--- src/rtl/msg_arbiter.sv ---
`default_nettype none
// ============================================================================
// Module   : msg_arbiter
// Purpose  : Round-robin scheduler sharing one message processor among four
//            requesters. Grants one requester at a time, issues a single start
//            pulse with the winner's message, then holds the processor until
//            it reports completion or a hold timeout expires.
// Ports    : clk        - system clock, rising edge
//            rst        - asynchronous active-high reset
//            req[3:0]   - per-requester request level
//            req_msg    - requester i message on bits [5i+4:5i]
//            proc_done  - completion pulse from the processor
//            msg[4:0]   - message to the processor (held from ISSUE to IDLE)
//            start      - one-cycle start pulse to the processor
//            ack[3:0]   - one-hot, one-cycle grant acknowledge
//            busy       - high while the processor is owned (ISSUE/WAIT)
//            owner[1:0] - index of current or last granted requester
// Revision : 1.0 - initial release
// ============================================================================
module msg_arbiter #(
  parameter int HOLD_CYCLES = 100000,
  parameter int CNT_W       = 20
) (
  input  logic        clk,
  input  logic        rst,
  input  logic [3:0]  req,
  input  logic [19:0] req_msg,
  input  logic        proc_done,
  output logic [4:0]  msg,
  output logic        start,
  output logic [3:0]  ack,
  output logic        busy,
  output logic [1:0]  owner
);

  typedef enum logic [1:0] {
    IDLE  = 2'd0,
    ISSUE = 2'd1,
    WAIT  = 2'd2
  } state_t;

  state_t           state;
  logic [1:0]       ptr;
  logic [CNT_W-1:0] cnt;

  // Winner selection: first set request scanning from ptr upward, mod 4.
  logic [1:0] win;
  logic [1:0] scan_idx;
  logic       found;
  logic [4:0] win_msg;

  always_comb begin
    win      = ptr;
    found    = 1'b0;
    scan_idx = ptr;
    for (int k = 0; k < 4; k++) begin
      scan_idx = ptr + 2'(k);
      if (!found && req[scan_idx]) begin
        win   = scan_idx;
        found = 1'b1;
      end
    end
  end

  always_comb begin
    win_msg = req_msg[4:0];
    case (win)
      2'd0:    win_msg = req_msg[4:0];
      2'd1:    win_msg = req_msg[9:5];
      2'd2:    win_msg = req_msg[14:10];
      default: win_msg = req_msg[19:15];
    endcase
  end

  wire hold_expired = (cnt == CNT_W'(HOLD_CYCLES - 1));

  always_ff @(posedge clk or posedge rst) begin
    if (rst) begin
      state <= IDLE;
      ptr   <= 2'd0;
      cnt   <= '0;
      msg   <= 5'd0;
      start <= 1'b0;
      ack   <= 4'd0;
      busy  <= 1'b0;
      owner <= 2'd0;
    end else begin
      // start/ack are pulses: default low, raised only on the grant edge.
      start <= 1'b0;
      ack   <= 4'd0;
      case (state)
        IDLE: begin
          if (found) begin
            msg   <= win_msg;
            owner <= win;
            ptr   <= win + 2'd1;
            start <= 1'b1;
            ack   <= 4'b0001 << win;
            busy  <= 1'b1;
            state <= ISSUE;
          end
        end
        ISSUE: begin
          cnt   <= '0;
          state <= WAIT;
        end
        WAIT: begin
          // Counter value k means this is the (k+1)-th WAIT cycle, so the
          // timeout exit happens after exactly HOLD_CYCLES WAIT cycles.
          if (proc_done || hold_expired) begin
            busy  <= 1'b0;
            state <= IDLE;
          end else begin
            cnt <= cnt + CNT_W'(1);
          end
        end
        default: begin
          busy  <= 1'b0;
          state <= IDLE;
        end
      endcase
    end
  end

endmodule
`default_nettype wire

--- config.mk ---
export PLATFORM = asap7
export DESIGN_NAME = msg_arbiter
export DESIGN_NICKNAME = d
export VERILOG_FILES = /design/src/rtl/msg_arbiter.sv
export SDC_FILE = /design/constraint.sdc
export NUM_CORES = 1
export LEC_CHECK = 0
export BUFFER_PORTS_ARGS = -buffer_cell BUFx2_ASAP7_75t_R
export CAP_MARGIN = 25
export CORE_ASPECT_RATIO = 2
export CORE_MARGIN = 0.5
export CORE_UTILIZATION = 61
export CORNER = TC
export DETAILED_ROUTE_END_ITERATION = 12
export PLACE_DENSITY = 0.87
export REMOVE_ABC_BUFFERS = 1
export SLEW_MARGIN = 20
export SYNTH_ARGS = -nofsm -noshare
export SYNTH_HDL_FRONTEND = slang
export SYNTH_SLANG_ARGS = --single-unit
--- constraint.sdc ---
# times in ps, capacitances in fF
create_clock -name clk -period 650 [get_ports clk]
set_input_delay 65 -clock clk [delete_from_list [all_inputs] [get_ports clk]]
set_output_delay 65 -clock clk [all_outputs]
set_load 1 [all_outputs]
### Word-level counts from Yosys, hierarchy flattened

Index checks and enable logic that the tools add are counted.

* register bits after elaboration: 37
* bits in latches: 0
* bits in writable memories: 0
* memory bits (read-only): 0
* input port bits: 27
* output and inout bits: 13
* logic and storage cells: 69
* memories: 0

* add/sub/neg operators: 5
* multiply operators: 0
* div/mod/pow operators: 0
* order comparisons: 4
* equal/unequal tests: 8
* shift-type cells: 1
* muxes and demuxes: 28
* bitwise gates (word level): 1
* reductions and logical operators: 14

Operator list (number)
* 20-bit case mux with 2 select lines: 1
* 20-bit by 1-bit adder with 20-bit output (second input constant): 1
* 20-bit by 17-bit == test with 1-bit output (second input constant): 1
* 20-bit 2-to-1 mux: 1
* 5-bit case mux with 3 select lines: 1
* 2-bit by 3-bit < comparator with 1-bit output (second input constant): 4
* 1-bit 2-to-1 mux: 12
* 2-bit 2-to-1 mux: 5
* 1-bit binary-select mux with 2-bit select: 4
* 4-bit 2-to-1 mux: 2
* 2-bit inequality test (second input constant): 3
* 2-bit case mux with 3 select lines: 1
* 2-bit AND reduction: 3
* 2-bit by 1-bit adder with 2-bit output (second input constant): 2
* 2-bit adder (second input constant): 2
* 2-bit by 1-bit == test with 1-bit output (second input constant): 2
* 2-bit == test (second input constant): 2
* 2-bit logical NOT: 2
* 1-bit by 2-bit left shift with 4-bit output (first input constant): 1
* 1-bit logical AND: 3
* 1-bit logical NOT: 3
* 1-bit case mux with 3 select lines: 1
* 3-bit AND reduction: 1
* 2-bit nonzero test: 1
* 2 further kinds: 2

### Longest topological paths before layout

Gate-level depths: netlist of run 1.

* word-level depth: 15
* depth in mapped cells: 8
* mapped depth without buffers: 7

### Least setup slack after synthesis of run 1

Ideal clock, no wire load.

* path type: register to register
* start: register cnt[0]
* end: register cnt[16]
* setup time: 18.6 ps
* arrival: 327.8 ps
* setup slack: 303.6 ps
* stages on the path, launching flop included: 7
* cell sequence: DFFASRHQNx1 > OR5x1 > OR5x1 > OR5x1 > AO21x1 > XOR2x2 > AND2x4

* longest elaborated chain between the ends: 4

Ends and longest elaborated chain
* from (decl): line 44 `logic [CNT_W-1:0] cnt;`
* from (signal assigned): line 114 `cnt <= cnt + CNT_W'(1);`
* parallel branches: the longest is 4 deep, another holds 20-bit by 1-bit adder with 20-bit output

Several ways; the timed one is not identified. The select of a mux whose other input is x is not followed.
A chain may end at the register's enable or synchronous reset.

### Final worst setup path of run 1

Same ends and word-level chain as after synthesis.

==> results of run 1 <==
## cells by family (layout without fill, tap and decap cells)
| logic type | after synthesis | in the layout | synth area share |
|---|---|---|---|
| DFF | 37 | 37 | 0.4627 |
| AOI/OAI and AO/OA | 55 | 55 | 0.2059 |
| buffers and inverters | 43 | 83 | 0.06975 |
| and+or+nand+nor | 78 | 78 | 0.2391 |
| xor gates and xnor gates | 4 | 4 | 0.02116 |
| other | 1 | 37 | 0.001443 |
## tightest hold or removal path: stages
cell and delay (ps):
BUFx2 15, INVx1 6, BUFx3 49
## registers in the layout (all words and copies together) (netlist names)
| signal | flops |
|---|---|
| cnt | 20 |
| busy | 1 |
| state | 2 |
| msg | 5 |
| owner | 2 |
| ack | 4 |
| start | 1 |
| ptr | 2 |
## layout by cell type (no fill, tap or decap), drive strengths merged, types with 2 or more instances in the layout
cell	instances
OA21	7
DFFASRHQN	37
AO221	5
OA211	4
AOI21	2
AND3	10
AND4	3
TIEHI	37
AO32	2
OR5	3
NAND2	6
NOR2	10
AND2	23
OR4	4
XOR2	3
AO21	18
BUF	47
OAI21	12
INV	36
OA22	2
OR3	14
OR2	2
## path summary, 6_finish.rpt
kind / start / endpoint / slack, ps / cells past startpoint
setup / recovery: cnt[0] / cnt[16] / 282 / 6
hold / removal: rst / start / 44 / 3
setup reg to reg: cnt[0] / cnt[16] / 282 / 6
hold reg to reg: owner[0] / owner[0] / 56 / 1
max in group asynchronous: rst / ack[0] / 572 / 3
min in group clk: req_msg[13] / msg[3] / 50 / 3
## cell type report
type	count	area share
sequential	37	0.3789
clock buffer	7	0.01654
tap	72	0.05672
multi-input combinational	137	0.3816
tie	37	0.04372
inverter	36	0.04332
timing repair buffer	40	0.07917
## layer usage
layer / share of wire / vias to the layer above / track usage
M5: 0.027 / 0 / 0.03493
M3: 0.60 / 125 / 0.2540
M7: 0 / - / 0
M2: 0.29 / 1161 / 0.1999
M1: - / 854 / -
M6: 0 / 0 / 0
M4: 0.071 / 25 / 0.02966
## where the power goes
| part | switching [W] | leakage (nW) | internal (W) |
|---|---|---|---|
| clock | 0.0000202 | 0.648 | 0.0000145 |
| sequential | 0.0000148 | 5.70 | 0.0000771 |
| combinational | 0.0000618 | 17.8 | 0.0000562 |
| total | 0.0000967 | 24.1 | 0.000148 |
## stage by stage
step	setup slack [ps]	util	std cells	hold slack, ps	area (um^2)
2_1_floorplan	302.9	-	247	55.00	31.38
3_3_place_gp	297.7	0.7622	359	56.70	36.41
3_5_place_dp	290.1	0.7622	359	57.11	36.41
4_1_cts	283.1	0.7750	366	46.07	37.02
5_1_grt	277.7	0.7750	366	43.76	37.02
6_report	281.5	0.7750	366	44.32	37.02
==> impl_metrics.env, run 1 <==
export IMPL_cts_setup_buffers=0
export IMPL_track_usage=0.1079
export IMPL_wl_m3_um=314
export IMPL_finClkSkew_ps=4.850
export IMPL_powerDensity_mw_per_mm2=6606
export IMPL_ys_top_cells_by_count="37 x DFFASRHQNx1, 34 x INVx1, 22 x AND2x2, 17 x AO21x1, 14 x OR3x1"
export IMPL_wl_per_cell_um=1.421
export IMPL_io_pins=40
export IMPL_hold_violations=0
export IMPL_wl_m2_um=153
export IMPL_n_antenna_cell=0
export IMPL_fin_crit_ps=368.5
export IMPL_tns_ps=0
export IMPL_max_stage_delay_ps=84
export IMPL_rsz0062_at_grt="no"
export IMPL_ys_seq_elements=37
export IMPL_clock_sinks=37
export IMPL_synth_top_flop_cell="DFFASRHQNx1"
export IMPL_crit_chain="OR5x1 > OR5x1 > OR5x1 > AO21x1 > XOR2x2 > AND2x4"
export IMPL_gp_congestion=0.5200
export IMPL_io_buffers=39
export IMPL_syn_cell_area_um2=30.31
export IMPL_cts_tree="built"
export IMPL_synth_largest_area_cell="DFFASRHQNx1"
export IMPL_root_buffer="BUFx2"
export IMPL_ys_types=32
export IMPL_layout_nets=321
export IMPL_setup_viol=0
export IMPL_worst_pin_slew_ps=138.3
export IMPL_avgSynthCellArea_um2=0.1390
export IMPL_seq_area_frac_synth=0.4627
export IMPL_slew_violations=0
export IMPL_die_h_um=10.97
export IMPL_critPathArrivalTime_ps=404
export IMPL_crit_required_ps=685
export IMPL_fp_coreArea_um2=47.76
export IMPL_p_total_w=0.0002446
export IMPL_num_rows=36
export IMPL_critPathKind="flop to flop"
export IMPL_layout_area_seq_um2=14.03
export IMPL_clock_path_buffers=2
export IMPL_yosysWarnings=1
export IMPL_die_x_um=5.984
export IMPL_crit_path_start_kind="flop"
export IMPL_wl_m4_um=37
export IMPL_crit_buf_inv=0
export IMPL_end_kind="flop"
export IMPL_slowest_stage="DFFASRHQNx1"
export IMPL_synth_top_area_share=0.4627
export IMPL_vias=2165
export IMPL_status="completed"
export IMPL_synth_most_common_cell="DFFASRHQNx1"
export IMPL_drt_iter0_markers=56
export IMPL_path_delay_family="simple AND/OR/NAND/NOR gates"
export IMPL_grt_first_pass_wirelength_um=912
export IMPL_post_cts_resized=0
export IMPL_yosys_top_cells_area="DFFASRHQNx1 46%, AND2x2 6.3%, AO21x1 4.9%"
export IMPL_path_clk_slew_ps=32
export IMPL_p_leak_nw=24.14
export IMPL_die_area_um2=65.63
export IMPL_syn_inst=218
export IMPL_path_common_cell="OR5x1"
export IMPL_postRouteAntennaNets=0
export IMPL_clock_latency_ps=51
export IMPL_initial_core_util=0.6346
export IMPL_wirelength_um=520
export IMPL_drive_gt1_frac=0.3163
export IMPL_gr_total_overflow=0
export IMPL_peakVddDrop_mv=2.623
export IMPL_hold_path_class="input port to async pin"
export IMPL_multi_input_area_um2=14.13
export IMPL_grt_pass1_vias=2203
export IMPL_viasPerCell=5.915
export IMPL_hpwl_um=412.6
export IMPL_fillers=258
export IMPL_fin_crit_sh=0.5669
export IMPL_cts_hold_buf=0
export IMPL_grt_max_degree=38
export IMPL_htree_levels=2
export IMPL_synthArstFlopShare=1.000
export IMPL_area_delta_synth_final_pct=22.13
export IMPL_maxCapViolCount=0
export IMPL_slew_limit_headroom=0.5679
export IMPL_crit_path_max_fanout=6
export IMPL_numCtsBuffers=5
export IMPL_drc_errors=0
export IMPL_first_pass_iters=2
export IMPL_fmax_ghz=2.714
Power figures use the tool's default switching activity.
==> run 2: changes to the inputs <==
--- a/config.mk
+++ b/config.mk
@@ -9,10 +9,10 @@
 export CAP_MARGIN = 25
 export CORE_ASPECT_RATIO = 2
 export CORE_MARGIN = 0.5
-export CORE_UTILIZATION = 61
+export CORE_UTILIZATION = 51
 export CORNER = TC
 export DETAILED_ROUTE_END_ITERATION = 12
-export PLACE_DENSITY = 0.87
+export PLACE_DENSITY = 0.78
 export REMOVE_ABC_BUFFERS = 1
 export SLEW_MARGIN = 20
 export SYNTH_ARGS = -nofsm -noshare
==> constraint.sdc (replaced) <==
# times in ps, capacitances in fF
create_clock -name clk -period 330 [get_ports clk]
set_input_delay 33 -clock clk [delete_from_list [all_inputs] [get_ports clk]]
set_output_delay 33 -clock clk [all_outputs]
set_load 1 [all_outputs]
==> run 2 against run 1 <==
Register-to-register slack lost 270 ps. Final cell count increased by 6.3%. Non-clock buffer count increased by 14. Clock skew is 1.0 ps lower. Combinational power grew 110%. Sequential power grew 90%. Sequential share of layout area decreased by 1.6 points. First-iteration DRC count fell by 16%. Sequential cell count is the same. Power grew 110%. Hold slack got worse by 31 ps. Die area rose by 17%. Largest cell class unchanged.
==> impl_metrics.env, run 2 (same netlist as run 1, synthesis figures left out) <==
export IMPL_crit_chain="OR5x1 > OR5x1 > OR5x1 > AO21x1 > XOR2x2 > AND2x4"
export IMPL_fin_crit_sh=0.9736
export IMPL_htree_levels=2
export IMPL_cts_setup_buffers=0
export IMPL_path_common_cell="OR5x1"
export IMPL_die_area_um2=76.78
export IMPL_hold_violations=0
export IMPL_wirelength_um=540
export IMPL_crit_path_start_kind="flop"
export IMPL_clock_latency_ps=56
export IMPL_crit_buf_inv=0
export IMPL_setup_slack_ps=8.721
export IMPL_drc_errors=0
export IMPL_top_register="cnt"
export IMPL_layout_nets=335
export IMPL_root_buffer="BUFx4"
export IMPL_viasPerCell=5.900
export IMPL_p_sw_w=0.0001969
export IMPL_gp_congestion=0.5147
export IMPL_clock_sinks=37
export IMPL_cts_tree="built"
export IMPL_powerDensity_mw_per_mm2=13240
export IMPL_slowest_stage="DFFASRHQNx1"
export IMPL_pre_cts_slack_ps=10.32
export IMPL_path_delay_family="simple AND/OR/NAND/NOR gates"
export IMPL_drive_gt1_frac=0.3495
export IMPL_rsz0062_at_grt="no"
export IMPL_num_rows=40
export IMPL_whs_ps=13.72
export IMPL_seqPwrFrac=0.342
export IMPL_grt_max_degree=38
export IMPL_p_total_w=0.0005123
export IMPL_area_delta_synth_final_pct=27.66
export IMPL_largest_reg_flops=20
export IMPL_numCtsBuffers=5
export IMPL_p_int_w=0.0003154
export IMPL_fp_coreArea_um2=58.32
export IMPL_critPathLaunch="cnt[4]"
export IMPL_die_x_um=6.451
export IMPL_path_clk_slew_ps=22
export IMPL_swShare=0.3843
export IMPL_io_pins=40
export IMPL_final_common_cell="BUFx2"
export IMPL_peakVddDrop_mv=9.192
export IMPL_p_comb_frac=0.493
export IMPL_setup_viol=0
export IMPL_finClkSkew_ps=3.849
export IMPL_fin_crit_ps=321.3
export IMPL_timing_rr_start="cnt[4]"
export IMPL_reg2reg_depth=6
export IMPL_max_stage_delay_ps=63
export IMPL_placedInstanceArea_um2=37.78
export IMPL_status="completed"
export IMPL_maxCapViolCount=0
export IMPL_gr_total_overflow=0
export IMPL_end_kind="flop"
export IMPL_die_h_um=11.90
export IMPL_crit_path_max_fanout=3
export IMPL_n_antenna_cell=0
export IMPL_postRouteAntennaNets=0
export IMPL_slew_violations=0
export IMPL_hold_path_class="input port to async pin"
export IMPL_wl_per_cell_um=1.388
export IMPL_vias=2295
export IMPL_final_area_um2=38.70
export IMPL_slew_limit_headroom=0.6639
export IMPL_first_pass_iters=4
export IMPL_fmax_ghz=3.113
export IMPL_drt_iter0_markers=47
export IMPL_grt_pass1_vias=2086
export IMPL_grt_first_pass_wirelength_um=880
export IMPL_worstReg2RegEnd="cnt[16]"
export IMPL_crit_required_ps=370
export IMPL_critPathArrivalTime_ps=361
export IMPL_io_buffers=39
export IMPL_clock_path_buffers=2
export IMPL_critPathKind="flop to flop"
export IMPL_layout_common_cells="40 x BUFx2, 37 x DFFASRHQNx1, 37 x TIEHIx1, 34 x INVx1, 22 x AND2x2"
export IMPL_hpwl_um=411.7
export IMPL_cts_hold_buf=0
export IMPL_initial_core_util=0.5198
export IMPL_post_cts_resized=0
export IMPL_largest_registers="cnt: 20 flops, msg: 5 flops, ack: 4 flops"
export IMPL_p_leak_nw=27.09
export IMPL_worst_pin_slew_ps=107.6
export IMPL_track_usage=0.08980
export IMPL_rrSetupSlack_ps=9
export IMPL_pwr_share_clk=0.165
## run 2: cell count changes in the layout (fill, tap and decap cells not counted), sizes merged
cell  delta
BUF     +14
INV      +1
## run 2: worst reg2reg max path, stage by stage (launching register included)
cell and delay, ps:
DFFASRHQNx1 63, OR5x1 54, OR5x1 57, OR5x1 49, AO21x1 28, XOR2x2 37, AND2x4 18
## run 2: how the worst max path moves through the flow
| stage | cells past startpoint | slack [ps] | to |
|---|---|---|---|
| floorplan | 6 | -17 | cnt[16] |
| CTS | 6 | 6 | cnt[16] |
| detailed placement | 6 | 10 | cnt[16] |
| global placement | 6 | 15 | cnt[16] |
| finish | 6 | 9 | cnt[16] |
| global route | 6 | 4 | cnt[16] |
## run 2: final cells by class
cell class	count	area, um^2
Sequential cell	37	14.03
Fill cell	321	19.62
Clock buffer	7	0.7582
Tap cell	80	2.333
Multi-Input combinational cell	137	14.13
Tie cell	37	1.618
Inverter	36	1.604
Timing Repair Buffer	54	4.155
Clock inverter	1	0.07290
## run 2: routing by layer
metal / vias to the layer above / routed length (um) / GRT usage
M7: - / 0 / 0
M6: 0 / 0 / 0
M5: 0 / 22 / 0.02685
M4: 30 / 40 / 0.02903
M3: 137 / 283 / 0.1837
M2: 1245 / 194 / 0.2019
M1: 883 / - / -
## run 2: power groups by stage
stage	Sequential (W)	Clock [W]	Combinational [W]
after floorplan	0.000180	0	0.000184
after global placement	0.000179	0	0.000246
after detailed placement	0.000179	0	0.000249
after CTS	0.000176	0.0000860	0.000250
after global routing	0.000178	0.0000891	0.000266
final	0.000175	0.0000845	0.000252
## run 2: stage by stage
stage / utilization / std cells / setup TNS [ps]
finish: 0.6635 / 389 / 0
global route: 0.6635 / 389 / 0
CTS: 0.6620 / 388 / 0
detailed placement: 0.6478 / 380 / 0
global placement: 0.6478 / 380 / 0
floorplan: - / 247 / -20.72
==> run 3: changes to the inputs <==
--- a/config.mk
+++ b/config.mk
@@ -14,7 +14,7 @@
 export DETAILED_ROUTE_END_ITERATION = 12
 export PLACE_DENSITY = 0.78
 export REMOVE_ABC_BUFFERS = 1
-export SLEW_MARGIN = 20
+export SLEW_MARGIN = 25
 export SYNTH_ARGS = -nofsm -noshare
 export SYNTH_HDL_FRONTEND = slang
 export SYNTH_SLANG_ARGS = --single-unit
==> constraint.sdc (replaced) <==
# times in ps, capacitances in fF
create_clock -name clk -period 330 [get_ports clk]
set_input_delay 16.5 -clock clk [delete_from_list [all_inputs] [get_ports clk]]
set_output_delay 16.5 -clock clk [all_outputs]
set_load 1 [all_outputs]
==> run 3 against run 2 <==
Die area unchanged. Core utilization up 0.25 points. Fmax up 0.22%. Final cell count up 0.51%. First-iteration DRC count down 17%. Register-to-register slack about the same. Clock power down 0.5%. Sequential cell count unchanged. Power about the same.
==> impl_metrics.env, run 3 (same netlist as run 1, synthesis figures left out) <==
export IMPL_powerDensity_mw_per_mm2=13190
export IMPL_peakVddDrop_mv=9.228
export IMPL_path_clk_slew_ps=22
export IMPL_grt_pass1_vias=2091
export IMPL_wl_per_cell_um=1.391
export IMPL_area_delta_synth_final_pct=28.14
export IMPL_drc_errors=0
export IMPL_wl_m3_um=287
export IMPL_initial_core_util=0.5198
export IMPL_final_area_um2=38.84
export IMPL_worstReg2RegEnd="cnt[16]"
export IMPL_die_area_um2=76.78
export IMPL_hold_path_class="input port to flop"
export IMPL_fp_coreArea_um2=58.32
export IMPL_reg2reg_depth=6
export IMPL_wl_m2_um=187
export IMPL_placedInstanceArea_um2=37.78
export IMPL_root_buffer="BUFx4"
export IMPL_fmax_ghz=3.119
export IMPL_layout_nets=337
export IMPL_wirelength_um=544
export IMPL_layout_common_cells="42 x BUFx2, 37 x DFFASRHQNx1, 37 x TIEHIx1, 34 x INVx1, 22 x AND2x2"
export IMPL_postRouteAntennaNets=0
export IMPL_post_cts_resized=0
export IMPL_track_usage=0.08990
export IMPL_whs_path_depth=3
export IMPL_wl_m4_um=46
export IMPL_cts_tree="built"
export IMPL_critPathLaunch="cnt[4]"
export IMPL_timing_rr_start="cnt[4]"
export IMPL_hold_violations=0
export IMPL_whs_ps=1.521
export IMPL_viasPerCell=5.910
export IMPL_io_buffers=39
export IMPL_largest_reg_flops=20
export IMPL_rsz0062_at_grt="no"
export IMPL_maxCapViolCount=0
export IMPL_grt_max_degree=38
export IMPL_gp_congestion=0.5147
export IMPL_setup_viol=0
export IMPL_drt_iter0_markers=39
export IMPL_hold_path_startpoint="req_msg[10]"
export IMPL_crit_path_max_fanout=3
export IMPL_gr_total_overflow=0
export IMPL_n_antenna_cell=0
export IMPL_vias=2311
export IMPL_slew_violations=0
export IMPL_die_h_um=11.90
export IMPL_first_pass_iters=4
export IMPL_crit_path_start_kind="flop"
export IMPL_io_pins=40
export IMPL_drive_gt1_frac=0.3537
export IMPL_slew_limit_headroom=0.6627
export IMPL_rrSetupSlack_ps=9
export IMPL_htree_levels=2
export IMPL_fin_crit_ps=320.6
export IMPL_hold_end="msg[0]"
export IMPL_clock_latency_ps=55
export IMPL_final_common_cell="BUFx2"
export IMPL_hpwl_um=411.7
export IMPL_clock_sinks=37
export IMPL_top_register="cnt"
export IMPL_grt_first_pass_wirelength_um=881
export IMPL_clock_path_buffers=2
export IMPL_num_rows=40
export IMPL_critPathKind="flop to flop"
export IMPL_fillers=322
export IMPL_p_leak_nw=27.22
export IMPL_largest_registers="cnt: 20 flops, msg: 5 flops, ack: 4 flops"
export IMPL_critPathArrivalTime_ps=360
export IMPL_end_kind="flop"
export IMPL_status="completed"
export IMPL_numCtsBuffers=5
export IMPL_finClkSkew_ps=3.583
export IMPL_fin_crit_sh=0.9715
export IMPL_worst_pin_slew_ps=107.9
export IMPL_die_x_um=6.451
export IMPL_crit_required_ps=369
[run 3: cell types whose count changed in the layout (fill, tap and decap cells not counted)]
cell | before | now
BUFx2 | 40 | 42
[run 3: cell type report]
cell class	count	area, um^2	share of cell area
clock inverters	1	0.07290	0.001877
well taps	80	2.333	0.06006
inverters	36	1.604	0.04129
flip-flops and latches	37	14.03	0.3611
multi-input cells	137	14.13	0.3637
repair buffers	56	4.301	0.1107
clock buffers	7	0.7582	0.01952
tie cells	37	1.618	0.04167
[run 3: worst max-delay path, stage by stage (launching register included)]
cell         delay, ps
DFFASRHQNx1         63
OR5x1               54
OR5x1               57
OR5x1               49
AO21x1              28
XOR2x2              36
AND2x4              18
[run 3: repair_timing]
item                       in CTS  in global routing
hold endpoints to repair       30                  1
hold buffers                    1                  1
setup buffers                   0                  1
setup endpoints to repair       0                  1
[run 3: worst max-delay path by stage]
stage,slack (ps),cells after the start,to
after floorplan,-17,6,cnt[16]
after global placement,15,6,cnt[16]
after detailed placement,10,6,cnt[16]
after CTS,6,6,cnt[16]
after global routing,4,6,cnt[16]
final,9,6,cnt[16]
[run 3: per-stage QoR]
step	power [W]	setup WS, ps	TNS [ps]	cells	util
after floorplan	0.0003645	-17.07	-20.72	247	-
after global placement	0.0004247	15.49	0	380	0.6478
after detailed placement	0.0004284	10.32	0	380	0.6478
after CTS	0.0005119	6.332	0	389	0.6633
after global routing	0.0005336	3.626	0	391	0.6660
final	0.0005122	9.414	0	391	0.6660
[run 3: power breakdown]
| part | switching, W | total, W | internal [W] | leakage, nW |
|---|---|---|---|---|
| combinational | 0.000131 | 0.000253 | 0.000122 | 20.5 |
| sequential | 0.0000231 | 0.000175 | 0.000152 | 5.70 |
| clock | 0.0000424 | 0.0000841 | 0.0000416 | 0.981 |
[run 3: layer usage]
| layer | part of all wire | GRT usage |
|---|---|---|
| M4 | 0.085 | 0.02903 |
| M7 | 0 | 0 |
| M2 | 0.34 | 0.2024 |
| M3 | 0.53 | 0.1837 |
| M6 | 0 | 0 |
| M5 | 0.040 | 0.02685 |
